This design was run with modified .lib files in place of the original ASAP7 PDK's. Gate delays, capacitances and power were changed (see the excerpt below), so these are not the results of the original ASAP7. The PDK's .lef, .gds and wire RC files are unchanged.

## config.mk

```make
export PLATFORM = asap7
export DESIGN_NAME = ex_mem_stage
export DESIGN_NICKNAME = d
export VERILOG_FILES = /design/src/rtl/common_pkg.sv /design/src/rtl/ex_mem_stage.sv
export SDC_FILE = /design/constraint.sdc
export NUM_CORES = 1
export LEC_CHECK = 0
export ABC_AREA = 1
export BC_NLDM_LIB_FILES = /design/modified/asap7sc7p5t_AO_RVT_FF_nldm_211120.lib /design/modified/asap7sc7p5t_INVBUF_RVT_FF_nldm_220122.lib /design/modified/asap7sc7p5t_OA_RVT_FF_nldm_211120.lib /design/modified/asap7sc7p5t_SIMPLE_RVT_FF_nldm_211120.lib /design/modified/asap7sc7p5t_SEQ_RVT_FF_nldm_220123.lib
export BUFFER_PORTS_ARGS = -buffer_cell BUFx4_ASAP7_75t_R
export CAP_MARGIN = 15
export CORE_UTILIZATION = 52
export CORNER = BC
export CTS_CLUSTER_SIZE = 16
export DETAILED_ROUTE_END_ITERATION = 10
export PLACE_DENSITY = 0.78
export SETUP_SLACK_MARGIN = 30.0
export SYNTH_ARGS = -nofsm -noshare
export SYNTH_HDL_FRONTEND = slang
export SYNTH_SLANG_ARGS = --single-unit
export TNS_END_PERCENT = 30
```

## constraint.sdc

```tcl
# times in ps, capacitances in fF
create_clock -name clk -period 251 [get_ports clk]
set_input_delay 50.2 -clock clk [delete_from_list [all_inputs] [get_ports clk]]
set_output_delay 50.2 -clock clk [all_outputs]
set_load 3 [all_outputs]
```

## src/rtl/common_pkg.sv

```systemverilog
// Shared types for the EX->MEM pipeline register.
// State encoding and the stage bundle carried into MEM.
package common_pkg;

    typedef enum logic [1:0] {
        EX_RUN,
        EX_WAIT,
        EX_DRAIN
    } ex_state_t;

    typedef struct packed {
        logic [31:0] pc;
        logic [4:0]  rd;
        logic        reg_write;
        logic        rd_is_float;
        logic        mem_read;
        logic        mem_write;
        logic [31:0] store_data;
        logic [31:0] alu_res;
    } ex_mem_t;

endpackage

```

## src/rtl/ex_mem_stage.sv

```systemverilog
// EX->MEM pipeline register: absorbs multi-cycle ALU ops with bubbles,
// stalls upstream while they run and feeds EX->ID forwarding.
module ex_mem_stage
    import common_pkg::*;
#(
    parameter int MAX_WAIT = 40,
    parameter int CNT_W    = 32
) (
    input  logic             clk,
    input  logic             rst,
    input  logic             in_valid,
    input  logic [31:0]      in_pc,
    input  logic [4:0]       in_rd,
    input  logic             in_reg_write,
    input  logic             in_rd_is_float,
    input  logic             in_mem_read,
    input  logic             in_mem_write,
    input  logic [31:0]      in_store_data,
    input  logic [31:0]      alu_res,
    input  logic             alu_insert_bubble,
    input  logic             flush,
    input  logic             mem_ready,
    output logic             out_valid,
    output logic [31:0]      out_pc,
    output logic [31:0]      out_alu_res,
    output logic [31:0]      out_store_data,
    output logic [4:0]       out_rd,
    output logic             out_reg_write,
    output logic             out_rd_is_float,
    output logic             out_mem_read,
    output logic             out_mem_write,
    output logic             stall_upstream,
    output logic             fwd_valid,
    output logic [4:0]       fwd_rd,
    output logic             fwd_is_float,
    output logic [31:0]      fwd_data,
    output logic [CNT_W-1:0] bubble_count,
    output logic             err_timeout
);

    localparam int WCNT_W = $clog2(MAX_WAIT + 1);
    localparam logic [WCNT_W-1:0] WCNT_MAX = WCNT_W'(MAX_WAIT);

    ex_state_t         state_q, state_d;
    ex_mem_t           out_q, out_d;
    ex_mem_t           meta_q, meta_d;
    ex_mem_t           in_cap;
    logic              vld_q, vld_d;
    logic [WCNT_W-1:0] wcnt_q, wcnt_d, wcnt_inc;
    logic [CNT_W-1:0]  bcnt_q, bcnt_d;
    logic              err_q, err_d;

    // x0 is hardwired: integer writes to it are dropped at capture
    always_comb begin
        in_cap.pc          = in_pc;
        in_cap.rd          = in_rd;
        in_cap.reg_write   = in_reg_write
                           && ((in_rd != 5'd0) || in_rd_is_float);
        in_cap.rd_is_float = in_rd_is_float;
        in_cap.mem_read    = in_mem_read;
        in_cap.mem_write   = in_mem_write;
        in_cap.store_data  = in_store_data;
        in_cap.alu_res     = alu_res;
    end

    assign wcnt_inc = (wcnt_q == WCNT_MAX) ? wcnt_q : wcnt_q + 1'b1;

    always_comb begin
        state_d = state_q;
        out_d   = out_q;
        meta_d  = meta_q;
        vld_d   = vld_q;
        wcnt_d  = wcnt_q;
        bcnt_d  = bcnt_q;
        unique case (state_q)
            EX_RUN: begin
                if (flush) begin
                    vld_d = 1'b0;
                end else if (!mem_ready) begin
                    vld_d = vld_q;
                end else if (in_valid && !alu_insert_bubble) begin
                    out_d = in_cap;
                    vld_d = 1'b1;
                end else if (in_valid) begin
                    meta_d  = in_cap;
                    vld_d   = 1'b0;
                    wcnt_d  = '0;
                    state_d = EX_WAIT;
                end else begin
                    vld_d = 1'b0;
                end
            end
            EX_WAIT: begin
                vld_d  = 1'b0;
                bcnt_d = bcnt_q + CNT_W'(1);
                wcnt_d = wcnt_inc;
                if (flush) begin
                    wcnt_d  = '0;
                    state_d = EX_DRAIN;
                end else if (!alu_insert_bubble && mem_ready) begin
                    out_d         = meta_q;
                    out_d.alu_res = alu_res;
                    vld_d         = 1'b1;
                    state_d       = EX_RUN;
                end
            end
            EX_DRAIN: begin
                vld_d  = 1'b0;
                wcnt_d = wcnt_inc;
                if (!alu_insert_bubble) begin
                    state_d = EX_RUN;
                end
            end
            default: begin
                vld_d   = 1'b0;
                state_d = EX_RUN;
            end
        endcase
        err_d = err_q || (wcnt_d == WCNT_MAX);
    end

    always_ff @(posedge clk) begin
        if (rst) begin
            state_q <= EX_RUN;
            out_q   <= '0;
            meta_q  <= '0;
            vld_q   <= 1'b0;
            wcnt_q  <= '0;
            bcnt_q  <= '0;
            err_q   <= 1'b0;
        end else begin
            state_q <= state_d;
            out_q   <= out_d;
            meta_q  <= meta_d;
            vld_q   <= vld_d;
            wcnt_q  <= wcnt_d;
            bcnt_q  <= bcnt_d;
            err_q   <= err_d;
        end
    end

    always_comb begin
        if (flush && state_q == EX_RUN) begin
            stall_upstream = 1'b0;
        end else begin
            stall_upstream = (state_q == EX_RUN && in_valid && alu_insert_bubble)
                           || (state_q != EX_RUN) || !mem_ready;
        end
    end

    assign out_valid       = vld_q;
    assign out_pc          = out_q.pc;
    assign out_alu_res     = out_q.alu_res;
    assign out_store_data  = out_q.store_data;
    assign out_rd          = out_q.rd;
    assign out_reg_write   = out_q.reg_write;
    assign out_rd_is_float = out_q.rd_is_float;
    assign out_mem_read    = out_q.mem_read;
    assign out_mem_write   = out_q.mem_write;

    assign fwd_valid    = vld_q && out_q.reg_write && !out_q.mem_read;
    assign fwd_rd       = out_q.rd;
    assign fwd_is_float = out_q.rd_is_float;
    assign fwd_data     = out_q.alu_res;

    assign bubble_count = bcnt_q;
    assign err_timeout  = err_q;

endmodule

```

## asap7_excerpts/config.mk

```make
# From asap7/config.mk (excerpt)
# A value set with ?= is a default, which the design's own settings replace.
export DONT_USE_CELLS          = *x1p*_ASAP7* *xp*_ASAP7*
export DONT_USE_CELLS          += SDF* ICG*
export IO_PLACER_H             ?= M4
export IO_PLACER_V             ?= M5
export MIN_ROUTING_LAYER       ?= M2
export MIN_CLK_ROUTING_LAYER   ?= M4
export MAX_ROUTING_LAYER       ?= M7
```

## asap7_excerpts/tech.lef

```lef
# From asap7/lef/asap7_tech_1x_201209.lef (excerpt)
LAYER M2
  TYPE ROUTING ;
  DIRECTION HORIZONTAL ;
  WIDTH 0.018 ;
  PITCH 0.045 0.036 ;
END M2
LAYER M3
  TYPE ROUTING ;
  DIRECTION VERTICAL ;
  PITCH 0.036 ;
  WIDTH 0.018 ;
END M3
LAYER M4
  TYPE ROUTING ;
  DIRECTION HORIZONTAL ;
  PITCH 0.048 ;
  WIDTH 0.024 ;
END M4
LAYER M5
  TYPE ROUTING ;
  DIRECTION VERTICAL ;
  PITCH 0.048 ;
  WIDTH 0.024 ;
END M5
LAYER M6
  TYPE ROUTING ;
  DIRECTION HORIZONTAL ;
  PITCH 0.064 ;
  WIDTH 0.032 ;
END M6
LAYER M7
  TYPE ROUTING ;
  DIRECTION VERTICAL ;
  PITCH 0.064 ;
  WIDTH 0.032 ;
  TYPE ROUTING ;
  DIRECTION VERTICAL ;
END M7
# From asap7/lef/asap7sc7p5t_28_R_1x_220121a.lef (excerpt)
SITE asap7sc7p5t
  CLASS CORE ;
  SIZE 0.054 BY 0.270 ;
END asap7sc7p5t
```

## asap7_excerpts/setRC.tcl

```tcl
# From asap7/setRC.tcl (excerpt)
# Resistance in kohm and capacitance in fF, per um of wire. Final timing uses extracted values instead.
set_layer_rc -layer M2 -resistance 4.62311E-02 -capacitance 1.84542E-01
set_layer_rc -layer M3 -resistance 3.63251E-02 -capacitance 1.53955E-01
set_layer_rc -layer M4 -resistance 2.03083E-02 -capacitance 1.89434E-01
set_layer_rc -layer M5 -resistance 1.93005E-02 -capacitance 1.71593E-01
set_layer_rc -layer M6 -resistance 1.18619E-02 -capacitance 1.76146E-01
set_layer_rc -layer M7 -resistance 1.25311E-02 -capacitance 1.47030E-01
set_wire_rc -signal -resistance 3.23151E-02 -capacitance 1.73323E-01
set_wire_rc -clock -resistance 5.13971E-02 -capacitance 1.44549E-01
```

## asap7_excerpts/modified/cells.lib

```liberty
/* modified .lib (not the original values) */
/* Excerpt of the modified library that the flow read. Cells: for some kinds of gate, the type with
   the most instances after synthesis of run 1. It also covers part of the worst setup path after
   synthesis of run 1. Delay tables are given for some arcs of that path, cut to the rows and
   columns near its slews and loads. The other tables are samples, cut to their first index points.
   All files have the units and conditions of the first. Other cells, attributes and tables are
   omitted. */
/* /design/modified/asap7sc7p5t_AO_RVT_FF_nldm_211120.lib (modified) */
library (asap7sc7p5t_AO_RVT_FF_nldm_211120) {
  delay_model : table_lookup;
  capacitive_load_unit (1,ff);
  leakage_power_unit : "1pW";
  time_unit : "1ps";
  voltage_unit : "1V";
  nom_voltage : 0.77;
  lu_table_template (delay_template_7x7_x1) {
    variable_1 : input_net_transition;
    variable_2 : total_output_net_capacitance;
  }
  power_lut_template (power_template_7x7_x1) {
    variable_1 : input_transition_time;
    variable_2 : total_output_net_capacitance;
  }
  cell (AO21x1_ASAP7_75t_R) {
    area : 0.08748;
    leakage_power () {
      value : 88.5763;
    }
    pin (Y) {
      direction : output;
      function : "(A1 * A2) + (B)";
      internal_power () {
        related_pin : "B";
        when : "(!A1 * !A2)";
        rise_power (power_template_7x7_x1) {
          index_1 ("5, 10");
          index_2 ("0.72, 1.44");
          values ( \
            "0.186844, 0.195635", \
            "0.177873, 0.185106" \
          );
        }
      }
    }
    pin (A1) {
      direction : input;
      capacitance : 0.558007;
    }
    pin (A2) {
      direction : input;
      capacitance : 0.570756;
    }
    pin (B) {
      direction : input;
      capacitance : 0.571017;
    }
  }
  cell (AOI21x1_ASAP7_75t_R) {
    area : 0.11664;
    pin (Y) {
      direction : output;
      function : "(!A1 * !B) + (!A2 * !B)";
      timing () {
        related_pin : "A2";
        timing_sense : negative_unate;
        timing_type : combinational;
        cell_rise (delay_template_7x7_x1) {
          index_1 ("10, 20, 40");
          index_2 ("0.36, 0.72, 1.44");
          values ( \
            "4.96995, 5.61629, 6.82419", \
            "6.01276, 6.77408, 8.16966", \
            "7.52218, 8.43962, 10.1303" \
          );
        }
      }
    }
    pin (A1) {
      direction : input;
      capacitance : 1.11581;
    }
    pin (A2) {
      direction : input;
      capacitance : 0.980793;
    }
    pin (B) {
      direction : input;
      capacitance : 1.11746;
    }
  }
}
/* /design/modified/asap7sc7p5t_INVBUF_RVT_FF_nldm_220122.lib (modified) */
library (asap7sc7p5t_INVBUF_RVT_FF_nldm_211120) {
  lu_table_template (delay_template_7x7_x1) {
    variable_1 : input_net_transition;
    variable_2 : total_output_net_capacitance;
  }
  cell (BUFx2_ASAP7_75t_R) {
    area : 0.0729;
    leakage_power () {
      value : 107.853;
    }
    pin (Y) {
      direction : output;
      function : "A";
      timing () {
        related_pin : "A";
        timing_sense : positive_unate;
        timing_type : combinational;
        cell_fall (delay_template_7x7_x1) {
          index_1 ("20, 40, 80");
          index_2 ("5.76, 11.52");
          values ( \
            "23.6849, 30.4447", \
            "28.5978, 35.4463", \
            "35.372, 42.4102" \
          );
        }
      }
    }
    pin (A) {
      direction : input;
      capacitance : 0.779007;
    }
  }
  cell (INVx1_ASAP7_75t_R) {
    area : 0.04374;
    leakage_power () {
      value : 60.0138;
    }
    pin (Y) {
      direction : output;
      function : "!A";
      timing () {
        related_pin : "A";
        timing_sense : negative_unate;
        timing_type : combinational;
        cell_fall (delay_template_7x7_x1) {
          index_1 ("5, 10, 20");
          index_2 ("1.44, 2.88, 5.76, 11.52, 23.04");
          values ( \
            "5.61334, 8.56183, 14.4313, 26.1405, 49.5175", \
            "6.9843, 10.0053, 15.8176, 27.505, 50.8784", \
            "8.94098, 12.6358, 18.6993, 30.3032, 53.7115" \
          );
        }
      }
    }
    pin (A) {
      direction : input;
      capacitance : 0.813622;
    }
  }
}
/* /design/modified/asap7sc7p5t_OA_RVT_FF_nldm_211120.lib (modified) */
library (asap7sc7p5t_OA_RVT_FF_nldm_211120) {
  lu_table_template (delay_template_7x7_x1) {
    variable_1 : input_net_transition;
    variable_2 : total_output_net_capacitance;
  }
  power_lut_template (power_template_7x7_x1) {
    variable_1 : input_transition_time;
    variable_2 : total_output_net_capacitance;
  }
  cell (OA21x2_ASAP7_75t_R) {
    area : 0.10206;
    leakage_power () {
      value : 164.566;
    }
    pin (Y) {
      direction : output;
      function : "(A1 * B) + (A2 * B)";
      timing () {
        related_pin : "A1";
        timing_sense : positive_unate;
        timing_type : combinational;
        cell_rise (delay_template_7x7_x1) {
          index_1 ("5, 10, 20");
          index_2 ("1.44, 2.88");
          values ( \
            "8.99466, 10.45", \
            "9.83512, 11.2908", \
            "11.4465, 12.8872" \
          );
        }
      }
      internal_power () {
        related_pin : "B";
        when : "(!A1 * A2)";
        rise_power (power_template_7x7_x1) {
          index_1 ("5, 10");
          index_2 ("1.44, 2.88");
          values ( \
            "0.187935, 0.196632", \
            "0.182828, 0.190948" \
          );
        }
      }
    }
    pin (A1) {
      direction : input;
      capacitance : 0.686376;
    }
    pin (A2) {
      direction : input;
      capacitance : 0.719824;
    }
    pin (B) {
      direction : input;
      capacitance : 0.706316;
    }
  }
}
/* /design/modified/asap7sc7p5t_SIMPLE_RVT_FF_nldm_211120.lib (modified) */
library (asap7sc7p5t_SIMPLE_RVT_FF_nldm_250407) {
  lu_table_template (delay_template_7x7) {
    variable_1 : input_net_transition;
    variable_2 : total_output_net_capacitance;
  }
  cell (AND3x1_ASAP7_75t_R) {
    area : 0.08748;
    cell_leakage_power : 60.6134;
    leakage_power () {
      value : 60.6134;
    }
    pin (Y) {
      direction : output;
      function : "(A * B * C)";
    }
    pin (A) {
      direction : input;
      capacitance : 0.601056;
    }
    pin (B) {
      direction : input;
      capacitance : 0.563451;
    }
    pin (C) {
      direction : input;
      capacitance : 0.593784;
    }
  }
  cell (AND4x1_ASAP7_75t_R) {
    area : 0.10206;
    pin (Y) {
      direction : output;
      function : "(A * B * C * D)";
      timing () {
        related_pin : "A";
        timing_sense : positive_unate;
        timing_type : combinational;
        cell_rise (delay_template_7x7) {
          index_1 ("5, 10");
          index_2 ("0.72, 1.44, 2.88");
          values ( \
            "15.4178, 17.7549, 21.678", \
            "16.3554, 18.6915, 22.6048" \
          );
        }
      }
    }
    pin (A) {
      direction : input;
      capacitance : 0.604983;
    }
    pin (B) {
      direction : input;
      capacitance : 0.56475;
    }
    pin (C) {
      direction : input;
      capacitance : 0.563142;
    }
    pin (D) {
      direction : input;
      capacitance : 0.579652;
    }
  }
  cell (NAND2x1_ASAP7_75t_R) {
    area : 0.08748;
    cell_leakage_power : 132.171;
    leakage_power () {
      value : 132.171;
    }
    pin (Y) {
      direction : output;
      function : "(!A) + (!B)";
      timing () {
        related_pin : "A";
        timing_sense : negative_unate;
        timing_type : combinational;
        cell_rise (delay_template_7x7) {
          index_1 ("5, 10");
          index_2 ("0.72, 1.44, 2.88");
          values ( \
            "6.1264, 7.70819, 10.7829", \
            "7.42124, 9.01248, 12.1082" \
          );
        }
      }
    }
    pin (A) {
      direction : input;
      capacitance : 1.4782;
    }
    pin (B) {
      direction : input;
      capacitance : 1.48035;
    }
  }
  cell (NOR2x1_ASAP7_75t_R) {
    area : 0.08748;
    cell_leakage_power : 46.3316;
    leakage_power () {
      value : 46.3316;
    }
    pin (Y) {
      direction : output;
      function : "(!A * !B)";
      timing () {
        related_pin : "B";
        timing_sense : negative_unate;
        timing_type : combinational;
        cell_rise (delay_template_7x7) {
          index_1 ("10, 20");
          index_2 ("0.72, 1.44");
          values ( \
            "5.58657, 7.16688", \
            "6.93025, 9.0459" \
          );
        }
      }
    }
    pin (A) {
      direction : input;
      capacitance : 1.12212;
    }
    pin (B) {
      direction : input;
      capacitance : 1.13732;
    }
  }
  cell (OR4x1_ASAP7_75t_R) {
    area : 0.10206;
    cell_leakage_power : 73.7533;
    leakage_power () {
      value : 73.7533;
    }
    pin (Y) {
      direction : output;
      function : "(A) + (B) + (C) + (D)";
      timing () {
        related_pin : "A";
        timing_sense : positive_unate;
        timing_type : combinational;
        cell_rise (delay_template_7x7) {
          index_1 ("5, 10, 20");
          index_2 ("0.72, 1.44, 2.88");
          values ( \
            "6.44422, 7.77478, 10.2701", \
            "7.36499, 8.69715, 11.1998", \
            "8.63424, 9.99296, 12.5169" \
          );
        }
      }
    }
    pin (A) {
      direction : input;
      capacitance : 0.663499;
    }
    pin (B) {
      direction : input;
      capacitance : 0.619781;
    }
    pin (C) {
      direction : input;
      capacitance : 0.618457;
    }
    pin (D) {
      direction : input;
      capacitance : 0.636747;
    }
  }
}
/* /design/modified/asap7sc7p5t_SEQ_RVT_FF_nldm_220123.lib (modified) */
library (asap7sc7p5t_SEQ_RVT_FF_nldm_220123) {
  lu_table_template (delay_template_7x7) {
    variable_1 : input_net_transition;
    variable_2 : total_output_net_capacitance;
  }
  power_lut_template (passive_power_template_7x1) {
    variable_1 : input_transition_time;
  }
  cell (DFFHQNx1_ASAP7_75t_R) {
    area : 0.2916;
    leakage_power () {
      value : 272.763;
    }
    pin (QN) {
      direction : output;
      function : "IQN";
      timing () {
        related_pin : "CLK";
        timing_sense : non_unate;
        timing_type : rising_edge;
        cell_rise (delay_template_7x7) {
          index_1 ("5, 10, 20");
          index_2 ("0.72, 1.44");
          values ( \
            "22.6158, 24.8478", \
            "23.6696, 25.8749", \
            "25.3874, 27.6208" \
          );
        }
      }
    }
    pin (CLK) {
      direction : input;
      capacitance : 0.475029;
      internal_power () {
        when : "(!D * !QN)";
        fall_power (passive_power_template_7x1) {
          index_1 ("5, 10");
          values ( \
            "0.664244, 0.658882" \
          );
        }
      }
    }
    pin (D) {
      direction : input;
      capacitance : 0.565429;
    }
    ff (IQN,IQNN) {
      clocked_on : "CLK";
      next_state : "!D";
    }
  }
}
```

The following results are with the modified .lib, not the original.
[The excerpt's cells in the synthesized netlist of run 1]
Instances and area
  AO21x1: number 240, total area 20.995 µm²
  INVx1: number 231, total area 10.104 µm²
  DFFHQNx1: number 220, total area 64.152 µm²
  AOI21x1: number 163, total area 19.012 µm²
  OA21x2: number 154, total area 15.717 µm²
  BUFx2: number 111, total area 8.092 µm²
  OR4x1: number 33, total area 3.368 µm²
  NOR2x1: number 27, total area 2.362 µm²
  NAND2x1: number 23, total area 2.012 µm²
  AND3x1: number 13, total area 1.137 µm²
  AND4x1: number 3, total area 0.306 µm²
  other types (19): number 77, total area 9.025 µm²
  all cells: number 1295, total area 156.283 µm²

[Slew, load and delay along the worst setup path after synthesis of run 1]
No wires, ideal clock.
Start of the path
  path kind: input to register
  arrival at the input port: 50.2 ps
Arcs
  INVx1: pins A -> Y, transitions rise -> fall, slew at the input 0.0 ps, output load 2.87 fF, cell delay 7.1 ps
  NOR2x1: pins B -> Y, transitions fall -> rise, slew at the input 13.0 ps, output load 1.16 fF, cell delay 7.1 ps
  AND4x1: pins A -> Y, transitions rise -> rise, slew at the input 9.1 ps, output load 2.37 fF, cell delay 21.1 ps
  INVx1: pins A -> Y, transitions rise -> fall, slew at the input 16.4 ps, output load 7.96 fF, cell delay 22.1 ps
  BUFx2: pins A -> Y, transitions fall -> fall, slew at the input 36.0 ps, output load 9.81 fF, cell delay 32.4 ps
  AOI21x1: pins A2 -> Y, transitions fall -> rise, slew at the input 27.0 ps, output load 0.57 fF, cell delay 7.0 ps
End of the path
  data arrival time: 147.0 ps
  required time: 240.8 ps
  setup slack: 93.9 ps

The following results are with the modified .lib, not the original.
==> results of run 1 <==
[sequential cells by signal, summed over array words and instances, names as in the netlist]
signal,count
bubble_count,32
err_timeout,1
fwd_data,32
fwd_is_float,1
fwd_rd,5
meta_q,73
out_mem_read,1
out_mem_write,1
out_pc,32
out_reg_write,1
out_store_data,32
out_valid,1
state_q,2
wcnt_q,6
[layer usage]
metal,GRT usage,share of wire,vias to the layer above
M7,0,0,-
M4,0.03510,0.12,177
M5,0.03326,0.045,0
M2,0.2527,0.37,6305
M1,-,-,4817
M3,0.2168,0.47,760
M6,0,0,0
[worst max-delay path, stage by stage (launching register included)]
cell and delay (ps):
DFFHQNx1 38, NAND2x1 12, AO21x1 12, BUFx4 19
[cell families (layout without fill, tap and decap cells)]
logic type | after synthesis | count (layout) | synth area share
flops | 220 | 220 | 0.4105
buf+inv | 361 | 666 | 0.1300
simple gates | 129 | 129 | 0.07958
compound gates | 585 | 585 | 0.3799
[power by group]
part | switching, mW | internal [mW] | total [mW]
Clock | 0.449 | 0.586 | 1.04
Combinational | 0.209 | 0.343 | 0.552
Sequential | 0.0304 | 1.26 | 1.29
Total | 0.688 | 2.19 | 2.88
[worst min path at each step]
stage	startpoint	to	slack, ps	cells past startpoint
2_1_floorplan	meta_q[100]	meta_q[100]	22	1
3_3_place_gp	meta_q[35]	meta_q[35]	22	1
3_5_place_dp	meta_q[90]	meta_q[90]	23	1
4_1_cts	in_pc[3]	meta_q[76]	0.01	4
5_1_grt	in_store_data[8]	meta_q[40]	0.002	4
6_report	in_pc[19]	meta_q[92]	4	4
[per-stage QoR]
stage,instance area [sq um],total power [mW],hold slack [ps],utilization
6_report,193.5,2.877,3.714,0.6582
5_1_grt,193.5,2.932,0.002096,0.6582
4_1_cts,190.0,2.850,0.01091,0.6465
3_5_place_dp,182.0,1.825,22.51,0.6192
3_3_place_gp,182.0,1.821,22.32,0.6192
2_1_floorplan,156.3,1.663,21.80,-
[cell type report]
class,count,share of cell area
multi-input combinational,714,0.3712
sequential,220,0.3316
timing repair buffer,395,0.1990
inverter,235,0.05389
clock buffer,36,0.02532
tap,126,0.01899
[layout by cell type (no fill, tap or decap), types with 4 or more instances in the layout]
| cell | netlist | final |
|---|---|---|
| BUFx2 | 111 | 97 |
| INVx1 | 231 | 229 |
| OAI21x1 | 18 | 18 |
| OA21x2 | 154 | 154 |
| BUFx8 | 0 | 18 |
| NOR3x1 | 5 | 5 |
| BUFx6f | 4 | 6 |
| AND3x1 | 13 | 13 |
| BUFx4 | 0 | 292 |
| BUFx3 | 6 | 8 |
| OR4x1 | 33 | 33 |
| NOR2x1 | 27 | 27 |
| INVx2 | 2 | 4 |
| BUFx4f | 4 | 4 |
| BUFx5 | 0 | 4 |
| OR2x2 | 7 | 7 |
| NAND2x1 | 23 | 23 |
| AO21x1 | 240 | 240 |
| DFFHQNx1 | 220 | 220 |
| AND2x2 | 7 | 7 |
| AOI21x1 | 163 | 163 |
| OR3x1 | 5 | 5 |
==> impl_metrics.tcl, run 1 <==
set metrics [dict create \
    p_leak_nw 167.6 \
    dp.cells 1600 \
    cts_buffers 20 \
    start_kind "flip-flop" \
    syn_nets 1406 \
    crit_type "reg -> out" \
    synth_area_per_cell_sq_um 0.1207 \
    worst_pin_slew_ps 271.0 \
    drt_wl_total_um 3498 \
    ys_types 30 \
    tns_ps 0 \
    clock_sinks 220 \
    via_per_inst 6.987 \
    fill_cells 1543 \
    grt_pass1_wl_um 5468 \
    synth_flop_cell "DFFHQNx1" \
    synth_most_common_cell "AO21x1" \
    crit_start "state_q[0]" \
    regArea_sq_um 64.15 \
    ioPinCount 290 \
    multi_input_area_sq_um 71.81 \
    route.m3.wl_um 1641 \
    cts-root-buf "BUFx4" \
    worstPathRequired_ps 201 \
    max_freq_ghz 4.860 \
    drv_cap 0 \
    vias 12060 \
    cts_resized 0 \
    fin_crit_sh 0.8197 \
    outcome "finished clean" \
    die_area_sq_um 373.9 \
    wl_m2_um 1297 \
    slew_headroom 0.1530 \
    grt_pass1_vias 11190 \
    area_growth_pct 23.79 \
    synth_largest_area_cell "DFFHQNx1" \
    port_buffers 289 \
    finalSetupViolCount 0 \
    ctsHoldBuffers 43 \
    ys_ff_latch 220 \
    fin_cells 1726 \
    critPathCapture "stall_upstream" \
    hold_viol_final 0 \
    setup_ws_ps 45.24 \
    clk_path_buf_depth 3 \
    wl_m4_um 403 \
    antenna_cells 0 \
    reg2reg_from "state_q[1]" \
    grt_max_degree 136 \
    grt_usage 0.1099 \
    period_needed_ps 205.8 \
    dp_hpwl_um 2345 \
    overflow 0 \
    drive_gt1_frac 0.3825 \
    path_clk_slew_ps 14 \
    drtAntennaViolNets 0 \
    async_flop_share 0 \
    gp_congestion 0.5552 \
    syn_inst 1295 \
    worstRegToRegCells 9 \
    path_max_fanout 6 \
    cts_tree "built" \
    p_per_area_nw_per_um2 14870 \
    synth_top_cell_area_share 0.4105 \
    drc 0 \
    die_y_um 19.34 \
    worst_ir_drop_vdd_mv 6.717 \
    netlist_area_sq_um 156.3 \
    drt_first_pass_iters 4 \
    rsz0062_at_grt "no" \
    fp-row-count 63 \
    drtIter0Drc 188 \
    drv_slew 0 \
    start_util 0.5317 \
    rr_endpoint "fwd_data[31]" \
    cts_setup_buffers 0 \
    place_ws_ps 53.22 \
    worst_setup_path_end_kind "output pin" \
    arrival_ps 156 \
    ys_seq_area_frac 0.4105 \
    hp-class "in -> reg" \
    nNetsFinal 1697 \
    ys_warn_count 1 \
    core_sq_um 293.9 \
    die_x_um 19.34 \
    wl_per_cell_um 2.027 \
    synth_top_cells_by_area "DFFHQNx1 41%, AO21x1 13%, AOI21x1 12%, OA21x2 10%, INVx1 6.5%" \
    synth.top_cells.by_count "240 x AO21x1, 231 x INVx1, 220 x DFFHQNx1" \
    insertion_delay_ps 73 \
    r2r_slack_ps 51 \
    finClkSkew_ps 5.945 \
    htreeDepth 1 \
]
No activity file was read; power rests on OpenSTA's default activity.
==> inputs of run 2 (changes only) <==
Clock period 251 ps to 205 ps, I/O delays scaled along.
The following results are with the modified .lib, not the original.
==> run 2 against run 1 <==
  * Total power is 24% higher
  * Critical path depth grew 1
  * Sequential share of layout area down 1.4 points
  * Final cell count increased by 4.8%
  * Combinational power grew 30%
  * Clock skew decreased by 1.3 ps
  * Via count up 4.6%
  * Global-route usage is 0.65 points higher
  * Utilization rose by 3.0 points
  * Register-to-register slack got worse by 32 ps
  * First-iteration DRC count increased by 21%
  * Flip-flop and latch count is the same
  * Largest power group unchanged
==> impl_metrics.tcl, run 2 (synthesis results as in run 1) <==
set metrics [dict create \
    outcome "finished clean" \
    p_per_area_nw_per_um2 17680 \
    grt.busiest_layer "M2" \
    final_common_cell "BUFx4" \
    final_cell_mix "293 x BUFx4, 240 x AO21x1, 219 x INVx1" \
    via_per_inst 6.970 \
    dp.cells 1606 \
    drt_wl_total_um 3722 \
    drive_gt1_frac 0.4248 \
    max_freq_ghz 5.315 \
    path_clk_slew_ps 14 \
    drtAntennaViolNets 0 \
    drtIter0Drc 227 \
    final_util 0.6878 \
    hold_viol_final 0 \
    insertion_delay_ps 71 \
    area_growth_pct 29.37 \
    wl_per_cell_um 2.057 \
    period_needed_ps 188.2 \
    start_kind "flip-flop" \
    hp-class "in -> reg" \
    path_max_fanout 3 \
    cts_tree "built" \
    tns_ps 0 \
    gp_congestion 0.5462 \
    gr-usage-m4 0.03160 \
    slew_headroom 0.2857 \
    dp_hpwl_um 2428 \
    fill_cells 1458 \
    grt_max_degree 104 \
    port_buffers 289 \
    die_y_um 19.34 \
    clock_sinks 220 \
    die_x_um 19.34 \
    drc 0 \
    finalSetupViolCount 0 \
    power_mw 3.575 \
    rsz0062_at_grt "yes" \
    fin_cells 1809 \
    arrival_ps 147 \
    die_area_sq_um 373.9 \
    antenna_cells 0 \
    top_register "meta_q" \
    ioPinCount 290 \
    fp-row-count 63 \
    cts_buffers 20 \
    worstPathRequired_ps 164 \
    grt_util_m3 0.2354 \
    drv_slew 0 \
    vias 12610 \
    design_area_sq_um 202.2 \
    worst_pin_slew_ps 228.6 \
    grt_usage 0.1164 \
    clk_path_buf_depth 3 \
    worst_setup_path_end_kind "output pin" \
    finClkSkew_ps 4.595 \
    placed_area_sq_um 182.5 \
    holdWs_ps 3.940 \
    core_sq_um 293.9 \
    worst_ir_drop_vdd_mv 8.089 \
    overflow 0 \
    fin_crit_sh 0.9178 \
    grt_pass1_vias 11850 \
    crit_type "reg -> out" \
    setup_ws_ps 16.84 \
    cp_slowest_stage_delay_ps 32 \
    p_leak_nw 181.2 \
    largest_reg_flops 73 \
    grt_pass1_wl_um 5775 \
    drv_cap 0 \
    drt_first_pass_iters 4 \
    regArea_sq_um 64.28 \
    grt_use_m2 0.2704 \
    htreeDepth 1 \
    place_ws_ps 28.65 \
    cts-root-buf "BUFx4" \
    start_util 0.5317 \
    slowest_stage "DFFHQNx2" \
    multi_input_area_sq_um 71.89 \
    crit_path_cell_trace "BUFx6f, NAND2x2, AO21x1, BUFx6f" \
    nNetsFinal 1783 \
    crit_path_frequent_cell "BUFx6f" \
]
[run 2: layout make-up]
cell class / instances / share of cell area
clock buffers: 33 / 0.02416
inverters: 235 / 0.05264
multi-input cells: 714 / 0.3556
flip-flops and latches: 220 / 0.3179
well taps: 126 / 0.01817
repair buffers: 481 / 0.2315
[run 2: worst max-delay path: cells and delay by family, from the launching register on]
| family | cells | cell delay, ps |
|---|---|---|
| simple gates | 1 | 6 |
| compound gates | 1 | 10 |
| flops | 1 | 32 |
| buf+inv | 2 | 28 |
[run 2: timing repair]
item,CTS,global route
hold endpoints to repair,107,0
hold buffers,140,0
gates resized for setup,28,24
pin swaps,1,29
setup buffers,16,7
gates cloned,0,7
setup endpoints to repair,32,170
[run 2: where the power goes]
group          switching [mW]  leakage [nW]  internal (mW)  total (mW)
Sequential             0.0372          66.2           1.54        1.58
Combinational           0.272           110          0.445       0.717
Clock                   0.539          5.12          0.740        1.28
Total                   0.848           181           2.73        3.57
[run 2: path summary, 6_finish.rpt]
path	from	to	slack (ps)	cells past startpoint
worst max-delay path	state_q[0]	stall_upstream	17	4
worst max register to register	state_q[1]	out_store_data[19]	19	10
worst min-delay path	in_pc[14]	meta_q[87]	4	5
worst min register to register	meta_q[45]	meta_q[45]	22	1
[run 2: metal layers]
| layer | up-vias | wire, um |
|---|---|---|
| M1 | 4986 | - |
| M4 | 184 | 434 |
| M5 | 0 | 172 |
| M6 | 0 | 0 |
| M2 | 6586 | 1345 |
| M7 | - | 0 |
| M3 | 852 | 1769 |
